$ cat config.mk
export PLATFORM = ihp-sg13g2
export DESIGN_NAME = button_event_arbiter_flat
export DESIGN_NICKNAME = d
export VERILOG_FILES = /design/src/rtl/button_evt_pkg.sv /design/src/rtl/button_event_arbiter_if.sv /design/src/rtl/rr_pick.sv /design/src/rtl/button_event_arbiter.sv /design/src/flat_wrapper.sv
export SDC_FILE = /design/constraint.sdc
export NUM_CORES = 1
export LEC_CHECK = 0
export BUFFER_PORTS_ARGS = -buffer_cell sg13g2_buf_2
export CAP_MARGIN = 20
export CORE_UTILIZATION = 54
export CTS_BUF_LIST = sg13g2_buf_16
export CTS_CLUSTER_SIZE = 8
export DETAILED_ROUTE_END_ITERATION = 16
export GPL_TIMING_DRIVEN = 0
export PLACE_DENSITY = 0.8
export SYNTH_ARGS = -nofsm -noshare
export SYNTH_HDL_FRONTEND = slang
export SYNTH_SLANG_ARGS = --single-unit
$ cat constraint.sdc
create_clock -name CLK -period 1.5 [get_ports CLK]
set_clock_uncertainty 0.05 [all_clocks]
set_input_delay 0.3 -clock CLK [delete_from_list [all_inputs] [get_ports CLK]]
set_output_delay 0.3 -clock CLK [all_outputs]
set_load 0.01 [all_outputs]
$ cat src/rtl/button_evt_pkg.sv
// ============================================================================
//  Package : button_evt_pkg
//  Shared FSM encoding, direction codes and default gap for the button event
//  arbiter.
//  Revision: 1.0
// ============================================================================
`default_nettype none

package button_evt_pkg;

    typedef enum logic [1:0] {
        IDLE  = 2'd0,
        OFFER = 2'd1,
        GAP   = 2'd2
    } evt_state_e;

    localparam logic DIR_DN = 1'b0;
    localparam logic DIR_UP = 1'b1;

    localparam int DEFAULT_GAP_CYCLES = 1000;

endpackage

`default_nettype wire

$ cat src/rtl/button_event_arbiter_if.sv
// ============================================================================
//  Interface : button_event_arbiter_if
//  Valid/ready event stream carrying a channel index and press/release flag.
//  Revision: 1.0
// ============================================================================
`default_nettype none

interface button_event_arbiter_if #(
    parameter int IDW = 2
);
    logic           out_valid;
    logic           out_ready;
    logic [IDW-1:0] out_id;
    logic           out_dir;

    modport master (
        output out_valid,
        output out_id,
        output out_dir,
        input  out_ready
    );

    modport slave (
        input  out_valid,
        input  out_id,
        input  out_dir,
        output out_ready
    );
endinterface

`default_nettype wire

$ cat src/rtl/rr_pick.sv
// ============================================================================
//  Module  : rr_pick
//  Combinational round-robin selector: first set request at or above ptr,
//  wrapping from N-1 to 0.
//  Revision: 1.0
// ============================================================================
`default_nettype none

module rr_pick #(
    parameter int N   = 4,
    parameter int IDW = $clog2(N)
) (
    input  wire logic [N-1:0]   req,
    input  wire logic [IDW-1:0] ptr,
    output logic      [IDW-1:0] gnt_idx,
    output logic                gnt_any
);

    int w_idx;

    // Scan from the farthest offset down so the nearest request is written last.
    always_comb begin
        gnt_any = 1'b0;
        gnt_idx = '0;
        w_idx   = 0;
        for (int k = N - 1; k >= 0; k--) begin
            w_idx = int'(ptr) + k;
            if (w_idx >= N) begin
                w_idx = w_idx - N;
            end
            if (req[IDW'(w_idx)]) begin
                gnt_any = 1'b1;
                gnt_idx = IDW'(w_idx);
            end
        end
    end

endmodule

`default_nettype wire

$ cat src/rtl/button_event_arbiter.sv
// ============================================================================
//  Module  : button_event_arbiter
//  Latches press/release pulses from N debouncers and serialises them onto one
//  valid/ready stream, round-robin, with an idle gap after each transfer.
//  Optional overflow flags: define BUTTON_EVT_DROP_EN.
//  Revision: 1.0
// ============================================================================
`default_nettype none

module button_event_arbiter
    import button_evt_pkg::*;
#(
    parameter int N          = 4,
    parameter int GAP_CYCLES = DEFAULT_GAP_CYCLES
) (
    input  wire logic                 CLK,
    input  wire logic                 RST_N,
    input  wire logic [N-1:0]         evt_dn,
    input  wire logic [N-1:0]         evt_up,
    button_event_arbiter_if.master    out_if,
    output logic      [2*N-1:0]       pending,
    output logic                      busy,
    output logic      [N-1:0]         drop,
    input  wire logic                 drop_clr
);

    localparam int                  IDW        = $clog2(N);
    localparam int                  c_cnt_w    = (GAP_CYCLES > 1) ? $clog2(GAP_CYCLES) : 1;
    localparam logic [c_cnt_w-1:0]  c_gap_load = c_cnt_w'((GAP_CYCLES > 0) ? GAP_CYCLES - 1 : 0);
    localparam logic [IDW-1:0]      c_last_idx = IDW'(N - 1);

    evt_state_e          state_q;
    logic                out_valid_q;
    logic                out_dir_q;
    logic [IDW-1:0]      out_id_q;
    logic [IDW-1:0]      rr_ptr_q;
    logic [c_cnt_w-1:0]  gap_cnt_q;

    logic [N-1:0]        pend_dn_q;
    logic [N-1:0]        pend_up_q;
    logic [N-1:0]        pend_dn_d;
    logic [N-1:0]        pend_up_d;

    logic [N-1:0]        w_req;
    logic [N-1:0]        w_clr_dn;
    logic [N-1:0]        w_clr_up;
    logic [IDW-1:0]      w_gnt_idx;
    logic                w_gnt_any;
    logic                w_grant;

    assign w_req = pend_dn_q | pend_up_q;

    rr_pick #(
        .N   (N),
        .IDW (IDW)
    ) u_rr_pick (
        .req     (w_req),
        .ptr     (rr_ptr_q),
        .gnt_idx (w_gnt_idx),
        .gnt_any (w_gnt_any)
    );

    assign w_grant = (state_q == IDLE) && w_gnt_any;

    // Press is served before release within the granted channel.
    always_comb begin
        w_clr_dn = '0;
        w_clr_up = '0;
        if (w_grant) begin
            if (pend_dn_q[w_gnt_idx]) begin
                w_clr_dn[w_gnt_idx] = 1'b1;
            end else begin
                w_clr_up[w_gnt_idx] = 1'b1;
            end
        end
    end

    // A fresh pulse on a bit being granted re-arms it as a new event.
    assign pend_dn_d = (pend_dn_q & ~w_clr_dn) | evt_dn;
    assign pend_up_d = (pend_up_q & ~w_clr_up) | evt_up;

    always_ff @(posedge CLK or negedge RST_N) begin
        if (!RST_N) begin
            pend_dn_q <= '0;
            pend_up_q <= '0;
        end else begin
            pend_dn_q <= pend_dn_d;
            pend_up_q <= pend_up_d;
        end
    end

    always_ff @(posedge CLK or negedge RST_N) begin
        if (!RST_N) begin
            state_q     <= IDLE;
            out_valid_q <= 1'b0;
            out_id_q    <= '0;
            out_dir_q   <= DIR_DN;
            rr_ptr_q    <= '0;
            gap_cnt_q   <= '0;
        end else begin
            case (state_q)
                IDLE: begin
                    if (w_gnt_any) begin
                        out_id_q    <= w_gnt_idx;
                        out_dir_q   <= pend_dn_q[w_gnt_idx] ? DIR_DN : DIR_UP;
                        rr_ptr_q    <= (w_gnt_idx == c_last_idx) ? '0 : w_gnt_idx + 1'b1;
                        out_valid_q <= 1'b1;
                        state_q     <= OFFER;
                    end
                end
                OFFER: begin
                    if (out_if.out_ready) begin
                        out_valid_q <= 1'b0;
                        if (GAP_CYCLES == 0) begin
                            state_q <= IDLE;
                        end else begin
                            gap_cnt_q <= c_gap_load;
                            state_q   <= GAP;
                        end
                    end
                end
                GAP: begin
                    if (gap_cnt_q == '0) begin
                        state_q <= IDLE;
                    end else begin
                        gap_cnt_q <= gap_cnt_q - 1'b1;
                    end
                end
                default: begin
                    state_q     <= IDLE;
                    out_valid_q <= 1'b0;
                end
            endcase
        end
    end

    assign out_if.out_valid = out_valid_q;
    assign out_if.out_id    = out_id_q;
    assign out_if.out_dir   = out_dir_q;
    assign pending          = {pend_up_q, pend_dn_q};
    assign busy             = (state_q != IDLE);

`ifdef BUTTON_EVT_DROP_EN
    logic [N-1:0] drop_q;
    logic [N-1:0] drop_d;

    // A new overflow outranks a simultaneous clear.
    assign drop_d = (drop_clr ? '0 : drop_q)
                  | (evt_dn & pend_dn_q)
                  | (evt_up & pend_up_q);

    always_ff @(posedge CLK or negedge RST_N) begin
        if (!RST_N) begin
            drop_q <= '0;
        end else begin
            drop_q <= drop_d;
        end
    end

    assign drop = drop_q;
`else
    logic w_unused_drop_clr;

    assign w_unused_drop_clr = drop_clr;
    assign drop              = '0;
`endif

endmodule

`default_nettype wire

$ cat src/flat_wrapper.sv
// flat-port wrapper written by rule: the top's interface ports become plain ports
module button_event_arbiter_flat import button_evt_pkg::*;
#(
    parameter int N          = 4,
    parameter int GAP_CYCLES = DEFAULT_GAP_CYCLES
)
  (CLK, RST_N, evt_dn, evt_up, pending, busy, drop, drop_clr, out_if_out_valid, out_if_out_id, out_if_out_dir, out_if_out_ready);
  button_event_arbiter_if #(.IDW((2))) out_if_i ();
  input  wire logic CLK;
  input  wire logic RST_N;
  input  wire logic [N-1:0] evt_dn;
  input  wire logic [N-1:0] evt_up;
  output logic      [2*N-1:0] pending;
  output logic busy;
  output logic      [N-1:0] drop;
  input  wire logic drop_clr;
  output wire logic [$bits(out_if_i.out_valid)-1:0] out_if_out_valid;
  output wire logic [$bits(out_if_i.out_id)-1:0] out_if_out_id;
  output wire logic [$bits(out_if_i.out_dir)-1:0] out_if_out_dir;
  input wire logic [$bits(out_if_i.out_ready)-1:0] out_if_out_ready;
  assign out_if_out_valid = out_if_i.out_valid;
  assign out_if_out_id = out_if_i.out_id;
  assign out_if_out_dir = out_if_i.out_dir;
  assign out_if_i.out_ready = out_if_out_ready;
  button_event_arbiter #(.N(N), .GAP_CYCLES(GAP_CYCLES)) u_core (.CLK(CLK), .RST_N(RST_N), .evt_dn(evt_dn), .evt_up(evt_up), .out_if(out_if_i), .pending(pending), .busy(busy), .drop(drop), .drop_clr(drop_clr));
endmodule
==> metrics.md, run 1 <==
| Metric | Value |
|---|---|
| Slowest cell delay on critical path | `0.31 ns` |
| CORE AREA | `4260 sq um` |
| Final HPWL DP | `3580 microns` |
| WP data required | `1.47 ns` |
| Post-DP Area | `2700 sq um` |
| RSZ-0062 raised after global routing | `no` |
| Sequential-to-total area share from yosys stat | `52.6%` |
| Critical path type | `reg2reg` |
| Synth cell count leaders | `dfrbpq_1, o21ai_1, a21o_1, nand2_1` |
| Htree depth | `2` |
| Routability cong. | `0.523` |
| DR vias | `1237` |
| Antenna cells | `0` |
| Hold-fix buffers, CTS | `0` |
| Top Metal Used | `Metal4` |
| Clock transition at path regs | `0.02 ns` |
| Worst flop-to-flop path startpoint | `u_core.gap_cnt_q[0]` |
| Worst Hold Endpoint | `u_core.gap_cnt_q[3]` |
| PD cells | `541 nW/um^2` |
| Yosys reg bits | `26` |
| Yosys cell types | `26` |
| R2R Setup Slk | `0.12 ns` |
| Reg-to-Reg End | `u_core.gap_cnt_q[7]` |
| Multi-input logic area | `1040 sq um` |
| Relative max-transition margin | `88.2%` |
| Fill cells | `197` |
| Synth Flop Type | `dfrbpq_1` |
| Chip height | `102 microns` |
| Simple logic cell fraction of the synthesized area | `22.8%` |
| CP Cell Sequence | `nor4_2, nand2_2, nor4_2, o21ai_1, buf_4, a21o_1, and2_1` |
| Worst vdd ir | `4720 uV` |
| Fin crit period | `1.38 ns` |
| Final cell count without fillers | `187` |
| Max-fanout violation count | `0` |
| Via density | `6.61` |
| CP Launch Type | `register` |
| Max Clk Rate | `726 MHz` |
| WL/cell | `24.5 microns` |
| Seq. cell area | `1270 sq um` |
| Metal3 WL post-DR | `1760 microns` |
| CTS resizes | `0` |
| CTS tree | `built` |
| Complex-gate fraction of the synthesized area | `19.7%` |
| Yosys top cell by area | `dfrbpq_1` |
| Full die area | `10400 sq um` |
| Std-Cell Rows | `17` |
| Leakage | `103 nW` |
| Metal2 WL | `2480 microns` |
| Iteration-0 DRC count of the detailed router | `154` |
| Total CTS buffers | `5` |
| Max Cap Viol | `0` |
| CTS Root Cell | `buf_16` |
| # IOs | `29` |
| Metal4 wire length | `330 microns` |
| Count leader, synth | `dfrbpq_1` |
| Area contributors post-synth | `dfrbpq_1, o21ai_1, a21o_1` |
| Crit. End Element | `register` |
| DRC | `0` |
| Synthesized area per cell | `16.4 sq um` |
| First-pass GRT wire length | `7630 microns` |
| Synthesized cell area | `2420 sq um` |
| Setup_tns | `0 ns` |
| Cell total after placement | `180` |
| Final #Nets | `199` |
| Area growth, synth to finish | `21.1%` |
| Clock buffer depth | `2` |
| DR pass1 iterations | `4` |
| Xor/xnor cell area share of the yosys netlist | `0.599%` |
| R2R depth | `7` |
| Crit-path max FO | `8` |
| Hold Path Stages | `2` |
| Worst-Margin Slew | `0.297 ns` |
| Total setup buffers inserted after CTS | `0` |
| Slew Viols, Final | `0` |
| Share of layout cells above drive strength 1 | `18.2%` |
| HP Start | `u_core.gap_cnt_q[3]` |
| Largest family of logic cells by synthesized area | `simple AND/OR/NAND/NOR gates` |
| Synth warn | `1` |
| Skew-Pair Late Insertion Delay | `0.13 ns` |
| # setup viols final | `0` |
| Initial Util | `56.9%` |
| Die width | `102 microns` |
| Hold Fails Final Rpt | `0` |
| Clock tree sinks | `26` |
| Tap cell count | `0` |
| Routed WL | `4580 microns` |
| Final worst-path cycle share | `91.8%` |
| Final Util | `68.9%` |
| Mux cell area share after synthesis | `0%` |
| Place WS | `0.162 ns` |
| Worst Path Arrival | `1.35 ns` |
| Antenna-violating nets left | `0` |
| Min-delay worst type | `reg2reg` |
| CP max stage cell | `nor4_2` |
| Grt total ovfl | `0` |
| Antenna violations before repair | `0` |
| Vias in the first global route | `1161` |
| Largest net degree at the start of global routing | `9` |
| Gr usage total | `6.76%` |
| Top-area cell type share of the netlist area | `52.6%` |
| Outcome | `finished, final reports clean` |
| Synth Instances | `148` |
| Crit path top cell by count | `nor4_2` |
| Final Worst Setup Slack | `0.123 ns` |
| Post-route design area | `2930 sq um` |
| PortBufs | `23` |
==> stage by stage <==
step | total power [mW] | hold slack (ns)
finish | 1.59 | 0.253
CTS | 1.60 | 0.254
global route | 1.63 | 0.265
detailed placement | 0.911 | 0.247
floorplan | 0.891 | 0.210
global placement | 0.907 | 0.230
==> sequential cells by signal, indices dropped and copies added (netlist names) <==
signal,cells
u_core.rr_ptr_q,2
u_core.pend_dn_q,4
u_core.gap_cnt_q,10
u_core.state_q,2
u_core.out_if.out_valid,1
u_core.out_if.out_dir,1
u_core.out_if.out_id,2
u_core.pend_up_q,4
==> worst max path at each step <==
stage               cells past startpoint                    end                start  slack (ns)
floorplan                               7    u_core.gap_cnt_q[7]  u_core.gap_cnt_q[0]        0.31
global placement                        7    u_core.gap_cnt_q[7]  u_core.gap_cnt_q[0]        0.20
detailed placement                      7    u_core.gap_cnt_q[7]  u_core.gap_cnt_q[0]        0.16
CTS                                     6  u_core.out_if.out_dir  u_core.pend_dn_q[0]        0.14
global route                            7    u_core.gap_cnt_q[7]  u_core.gap_cnt_q[0]       0.003
finish                                  7    u_core.gap_cnt_q[7]  u_core.gap_cnt_q[0]        0.12
==> cells by family after synthesis <==
| group | after synthesis |
|---|---|
| simple gates | 59 |
| other cells | 1 |
| xor+xnor | 1 |
| flops | 26 |
| compound gates | 46 |
| buf+inv | 15 |
==> final cells by class <==
| class | instances | share of cell area [%] |
|---|---|---|
| multi-input cells | 106 | 35.6 |
| tie cells | 4 | 0.989 |
| flip-flops and latches | 26 | 43.4 |
| clock inverters | 2 | 0.371 |
| plain buffers | 5 | 1.48 |
| inverters | 10 | 1.86 |
| repair buffers | 29 | 8.60 |
| clock buffers | 5 | 7.73 |
==> per-layer routing <==
layer   vias to the layer above  global-route usage [%]
Metal2                      556                    20.4
Metal4                        0                   0.280
Metal1                      613                       -
Metal3                       68                    8.12
Metal5                        -                       0
==> cells in the final DEF, fill, tap and decap left out <==
master / n
nand2_2: 1
a22oi_1: 5
nor2b_1: 3
a21o_1: 11
dfrbpq_1: 26
nand3_1: 5
nand3b_1: 2
nor3_1: 5
xnor2_1: 1
a21oi_1: 10
or2_2: 1
or2_1: 5
buf_16: 5
buf_2: 23
nor4_2: 2
tielo: 4
buf_1: 10
nor4_1: 3
a221oi_1: 2
nand2_1: 11
and2_1: 3
buf_4: 1
nor2b_2: 1
nor2_1: 8
nand4_1: 3
inv_1: 12
nand2b_1: 6
o21ai_1: 18
==> worst max-delay path, delay by kind of cell, from the launching register on <==
| kind | cells | cell delay [ns] |
|---|---|---|
| flip-flops | 1 | 0.24 |
| AO/OA/AOI/OAI | 2 | 0.20 |
| AND/OR/NAND/NOR | 4 | 0.67 |
| buffers and inverters | 1 | 0.11 |
==> where the power goes <==
group | total [mW] | internal, mW | switching (mW)
sequential | 0.879 | 0.879 | 0.000000000000000257
combinational | 0.0268 | 0.0114 | 0.0154
clock | 0.682 | 0.489 | 0.193
(Power assumes the default switching activity.)
==> inputs of run 2 (changes only) <==
SETUP_SLACK_MARGIN = 0.15   (was default)
==> run 2 against run 1 <==
Sequential power about the same. Die area is the same. Register-to-register slack better by 0.09 ns. Critical path type unchanged. Critical endpoint unchanged.
==> metrics.md, run 2 (synthesis gave the netlist of run 1 again) <==
| Metric | Value |
|---|---|
| Routed WL | `4760 microns` |
| Clock buffer depth | `2` |
| Fin crit period | `1.29 ns` |
| Min-delay worst type | `reg2reg` |
| Max Clk Rate | `776 MHz` |
| CTS tree | `built` |
| DR vias | `1268` |
| First-pass GRT wire length | `7650 microns` |
| Slew Viols, Final | `0` |
| Most frequent cells in the layout | `dfrbpq_1, buf_2, buf_1, o21ai_1, inv_1` |
| Hold Fails Final Rpt | `0` |
| CTS Root Cell | `buf_16` |
| Std-Cell Rows | `17` |
| Place WS | `0.162 ns` |
| Die width | `102 microns` |
| Crit-path max FO | `8` |
| Initial Util | `56.9%` |
| RSZ-0062 raised after global routing | `yes` |
| Final HPWL DP | `3580 microns` |
| Antenna-violating nets left | `0` |
| Worst vdd ir | `5440 uV` |
| Total CTS buffers | `5` |
| Fill cells | `194` |
| DR pass1 iterations | `4` |
| Setup_tns | `0 ns` |
| R2R depth | `7` |
| Antenna violations before repair | `0` |
| Final #Nets | `208` |
| Final Worst Setup Slack | `0.211 ns` |
| Reg-to-Reg End | `u_core.gap_cnt_q[7]` |
| Clock tree sinks | `26` |
| Antenna cells | `0` |
| Final worst-path cycle share | `86.0%` |
| Chip height | `102 microns` |
| R2R Setup Slk | `0.21 ns` |
| Clock transition at path regs | `0.02 ns` |
| Largest net degree at the start of global routing | `9` |
| Share of layout cells above drive strength 1 | `20.4%` |
| Via density | `6.47` |
| Outcome | `finished, final reports clean` |
| Biggest register | `u_core.gap_cnt_q` |
| Worst flop-to-flop path startpoint | `u_core.gap_cnt_q[1]` |
| Biggest regs | `u_core.gap_cnt_q: 10 flops, u_core.pend_dn_q: 4 flops, u_core.pend_up_q: 4 flops` |
| CORE AREA | `4260 sq um` |
| Area growth, synth to finish | `24.9%` |
| # IOs | `29` |
| Grt total ovfl | `0` |
| Leakage | `97.5 nW` |
| Most common cell after layout, fill and taps aside | `dfrbpq_1` |
| Hold-fix buffers, CTS | `0` |
| CP Launch Type | `register` |
| Skew-Pair Late Insertion Delay | `0.13 ns` |
| Relative max-transition margin | `90.4%` |
| Gr usage total | `6.77%` |
| Max-fanout violation count | `0` |
| Full die area | `10400 sq um` |
| Worst Path Arrival | `1.26 ns` |
| PD cells | `525 nW/um^2` |
| Max Cap Viol | `0` |
| Vias in the first global route | `1166` |
| Crit. End Element | `register` |
| Routability cong. | `0.523` |
| PortBufs | `23` |
| Crit path launch | `u_core.gap_cnt_q[1]` |
| Critical path type | `reg2reg` |
| Post-DP Area | `2700 sq um` |
| CP endpoint | `u_core.gap_cnt_q[7]` |
| Largest register FFs | `10` |
| WP data required | `1.47 ns` |
| WL/cell | `24.3 microns` |
| Iteration-0 DRC count of the detailed router | `159` |
| Tap cell count | `0` |
| DRC | `0` |
| Worst-Margin Slew | `0.240 ns` |
| Power consumption | `1.59 mW` |
| Post-route design area | `3030 sq um` |
| # setup viols final | `0` |
| Htree depth | `2` |
## run 2: cell types whose count changed in the layout (fill, tap and decap cells not counted)
cell,before,now
buf_1,10,19
dfrbpq_1,26,24
dfrbpq_2,0,2
a21o_1,11,10
a21o_2,0,1
nor2_1,8,7
nor2_2,0,1
nor3_1,5,4
nor3_2,0,1
nor4_1,3,2
nor4_2,2,3
## run 2: how the worst min path moves through the flow
stage | startpoint | end | depth (start not counted) | slack (ns)
2_1_floorplan | u_core.gap_cnt_q[6] | u_core.gap_cnt_q[6] | 1 | 0.21
4_1_cts | u_core.out_if.out_id[1] | u_core.out_if.out_id[1] | 2 | 0.25
3_3_place_gp | u_core.gap_cnt_q[6] | u_core.gap_cnt_q[6] | 1 | 0.23
3_5_place_dp | u_core.out_if.out_id[1] | u_core.out_if.out_id[1] | 2 | 0.25
5_1_grt | u_core.out_if.out_dir | u_core.out_if.out_dir | 2 | 0.27
6_report | u_core.gap_cnt_q[3] | u_core.gap_cnt_q[3] | 2 | 0.25
## run 2: report_power, final
part | total, mW | switching [mW] | internal, mW
logic | 0.0269 | 0.0154 | 0.0114
registers | 0.880 | 0.000000000000000272 | 0.880
clock network | 0.682 | 0.193 | 0.489
total | 1.59 | 0.208 | 1.38
## run 2: timing repair
| action | CTS | global route |
|---|---|---|
| setup buffers | 1 | 8 |
| pin swaps | 2 | 2 |
| resized for setup | 0 | 6 |
| endpoints found under the setup margin | 2 | 10 |
## run 2: per-stage QoR
stage / std cells / hold slack, ns / utilization, %
2_1_floorplan: 151 / 0.210 / -
5_1_grt: 196 / 0.265 / 71.1
4_1_cts: 188 / 0.254 / 69.1
6_report: 196 / 0.253 / 71.1
3_3_place_gp: 174 / 0.230 / 62.3
3_5_place_dp: 180 / 0.247 / 63.3
## run 2: cell type report
cell class	instances	area, sq um	share of cell area [%]
Buffer	5	43.5	1.44
Clock buffer	5	227	7.49
Clock inverter	2	10.9	0.360
Inverter	10	54.4	1.80
Multi-Input combinational cell	106	1070	35.3
Sequential cell	26	1280	42.2
Tie cell	4	29.0	0.959
Timing Repair Buffer	38	318	10.5
## run 2: metal layers
layer	GRT usage (%)	wire length (microns)
Metal3	8.08	1830
Metal2	20.5	2580
Metal5	0	0
Metal4	0.280	356
## run 2: worst max-delay path: stages, from the launching register on
cell	delay [ns]
dfrbpq_2	0.21
nor4_2	0.25
nand2_2	0.12
nor4_2	0.17
o21ai_1	0.09
buf_4	0.10
a21o_1	0.11
and2_1	0.07
==> inputs of run 3 (changes only) <==
SETUP_SLACK_MARGIN = 0.4   (was 0.15)
==> run 3 against run 2 <==
Design area up 11%. Sequential share of layout area down 3.8 points. First-iteration DRC count grew 9.4%. Clock power grew 2.9%. Count of clock-buffer cells in the layout unchanged. Highest routed layer unchanged. Fmax is essentially flat. Non-clock buffer count grew 34. Combinational power about the same.
==> metrics.md, run 3 (synthesis gave the netlist of run 1 again) <==
| Metric | Value |
|---|---|
| Outcome | `finished, final reports clean` |
| # IOs | `29` |
| Routability cong. | `0.527` |
| PD cells | `478 nW/um^2` |
| DRC | `0` |
| RSZ-0062 raised after global routing | `yes` |
| Antenna violations before repair | `0` |
| Reg-to-Reg End | `u_core.out_if.out_dir` |
| Clk pwr share | `43.6%` |
| Clock transition at path regs | `0.02 ns` |
| HP Start | `u_core.out_if.out_valid` |
| CP Cell Sequence | `or2_1, a22oi_1, nand3_1, a221oi_1, o21ai_1, o21ai_1` |
| Comb power frac | `1.7%` |
| Max Clk Rate | `776 MHz` |
| Worst flop-to-flop path startpoint | `u_core.pend_dn_q[2]` |
| CTS Root Cell | `buf_16` |
| Slew Viols, Final | `0` |
| Skew-Pair Late Insertion Delay | `0.14 ns` |
| Slowest cell delay on critical path | `0.22 ns` |
| Routed WL | `5690 microns` |
| Final #Nets | `242` |
| PortBufs | `23` |
| Grt total ovfl | `0` |
| WP data required | `1.45 ns` |
| Gr usage total | `7.31%` |
| CP bufs+invs | `0` |
| Critical path type | `reg2reg` |
| R2R Setup Slk | `0.21 ns` |
| Worst vdd ir | `5410 uV` |
| Max Cap Viol | `0` |
| Most frequent cells in the layout | `buf_1, buf_2, o21ai_1, dfrbpq_1, inv_1` |
| Clock tree sinks | `26` |
| Biggest regs | `u_core.gap_cnt_q: 10 flops, u_core.pend_dn_q: 4 flops, u_core.pend_up_q: 4 flops` |
| Full die area | `10400 sq um` |
| Largest net degree at the start of global routing | `9` |
| First-pass GRT wire length | `8510 microns` |
| Leakage | `83.2 nW` |
| Crit-path max FO | `4` |
| CORE AREA | `4260 sq um` |
| Max-fanout violation count | `0` |
| Crit. End Element | `register` |
| CP Launch Type | `register` |
| Htree depth | `2` |
| CP max stage cell | `nand3_1` |
| Post-DP Area | `2720 sq um` |
| Biggest register | `u_core.gap_cnt_q` |
| Worst Path Arrival | `1.23 ns` |
| Fin crit period | `1.29 ns` |
| Antenna-violating nets left | `0` |
| DR vias | `1460` |
| Crit path top cell by count | `o21ai_1` |
| Switching Fraction | `14.1%` |
| CP Depth | `6` |
| Min-delay worst type | `reg2reg` |
| Setup_tns | `0 ns` |
| Relative max-transition margin | `89.9%` |
| Delay-heaviest family, CP | `compound AO/OA/AOI/OAI gates` |
| Final HPWL DP | `3510 microns` |
| Seq pwr share | `54.7%` |
| Share of layout cells above drive strength 1 | `28.1%` |
| WL/cell | `24.6 microns` |
| Die width | `102 microns` |
| Largest register FFs | `10` |
| Via density | `6.32` |
| Final worst-path cycle share | `86.0%` |
| CP endpoint | `u_core.out_if.out_dir` |
| Post-route design area | `3370 sq um` |
| R2R depth | `6` |
| Total CTS buffers | `5` |
| Tap cell count | `0` |
| Vias in the first global route | `1349` |
| Net switching power | `226 uW` |
| Clock buffer depth | `2` |
| Area growth, synth to finish | `39.0%` |
| Iteration-0 DRC count of the detailed router | `174` |
| CTS tree | `built` |
| Most common cell after layout, fill and taps aside | `buf_1` |
| Chip height | `102 microns` |
| # setup viols final | `0` |
| Hold Fails Final Rpt | `0` |
| Initial Util | `56.9%` |
| Crit path launch | `u_core.pend_dn_q[2]` |
| Internal power | `1.38 mW` |
| Antenna cells | `0` |
| DR pass1 iterations | `4` |
| Std-Cell Rows | `17` |
| Worst-Margin Slew | `0.253 ns` |
run 3: cell count changes in the layout (fill, tap and decap cells not counted), sizes merged:
cell  before  now
buf       48   82
inv       12   13
run 3: layer usage:
metal   vias up  track usage [%]  wire [microns]
Metal5        -                0               0
Metal4        0            0.700             464
Metal3       85             9.66            2190
Metal2      672             20.5            3040
Metal1      703                -               -
run 3: through the flow:
stage          std cells  hold WS (ns)  utilization [%]  power (mW)  setup WS, ns
2_1_floorplan        151         0.210                -       0.893         0.347
3_3_place_gp         174         0.230             62.9       0.909         0.243
3_5_place_dp         180         0.234             63.9       0.913         0.186
4_1_cts              217         0.249             75.4        1.62         0.346
5_1_grt              231         0.267             79.1        1.64         0.147
6_report             231         0.248             79.1        1.61         0.211
run 3: area by class of cell:
class	count	area [sq um]
timing repair buffer	72	568
buffer	5	43.5
multi-input combinational	106	1140
inverter	10	54.4
fill	159	889
tie	4	29.0
sequential	26	1290
clock buffer	5	227
clock inverter	3	16.3
run 3: timing repair:
action,4_1_cts,5_1_grt
hold buffers,0,0
pin swaps,18,19
resized for setup,11,12
setup buffers,29,14
setup endpoints to repair,24,21
run 3: power groups by stage:
stage	logic, mW	registers, mW	clock network [mW]
floorplan	0.00549	0.888	0
global placement	0.0222	0.887	0
detailed placement	0.0261	0.887	0
CTS	0.0262	0.881	0.709
global route	0.0305	0.881	0.733
finish	0.0272	0.881	0.702
run 3: worst min path at each step:
stage	end	slack (ns)	cells after the start
after floorplan	u_core.gap_cnt_q[6]	0.21	1
after global placement	u_core.gap_cnt_q[6]	0.23	1
after detailed placement	u_core.gap_cnt_q[6]	0.23	1
after CTS	u_core.gap_cnt_q[2]	0.25	1
after global routing	u_core.out_if.out_valid	0.27	2
final	u_core.out_if.out_valid	0.25	2
run 3: worst reg2reg max path: stages (launching register included):
cell and delay, ns:
dfrbpq_2 0.19, or2_1 0.12, a22oi_1 0.20, nand3_1 0.22, a221oi_1 0.21, o21ai_1 0.10
o21ai_1 0.06
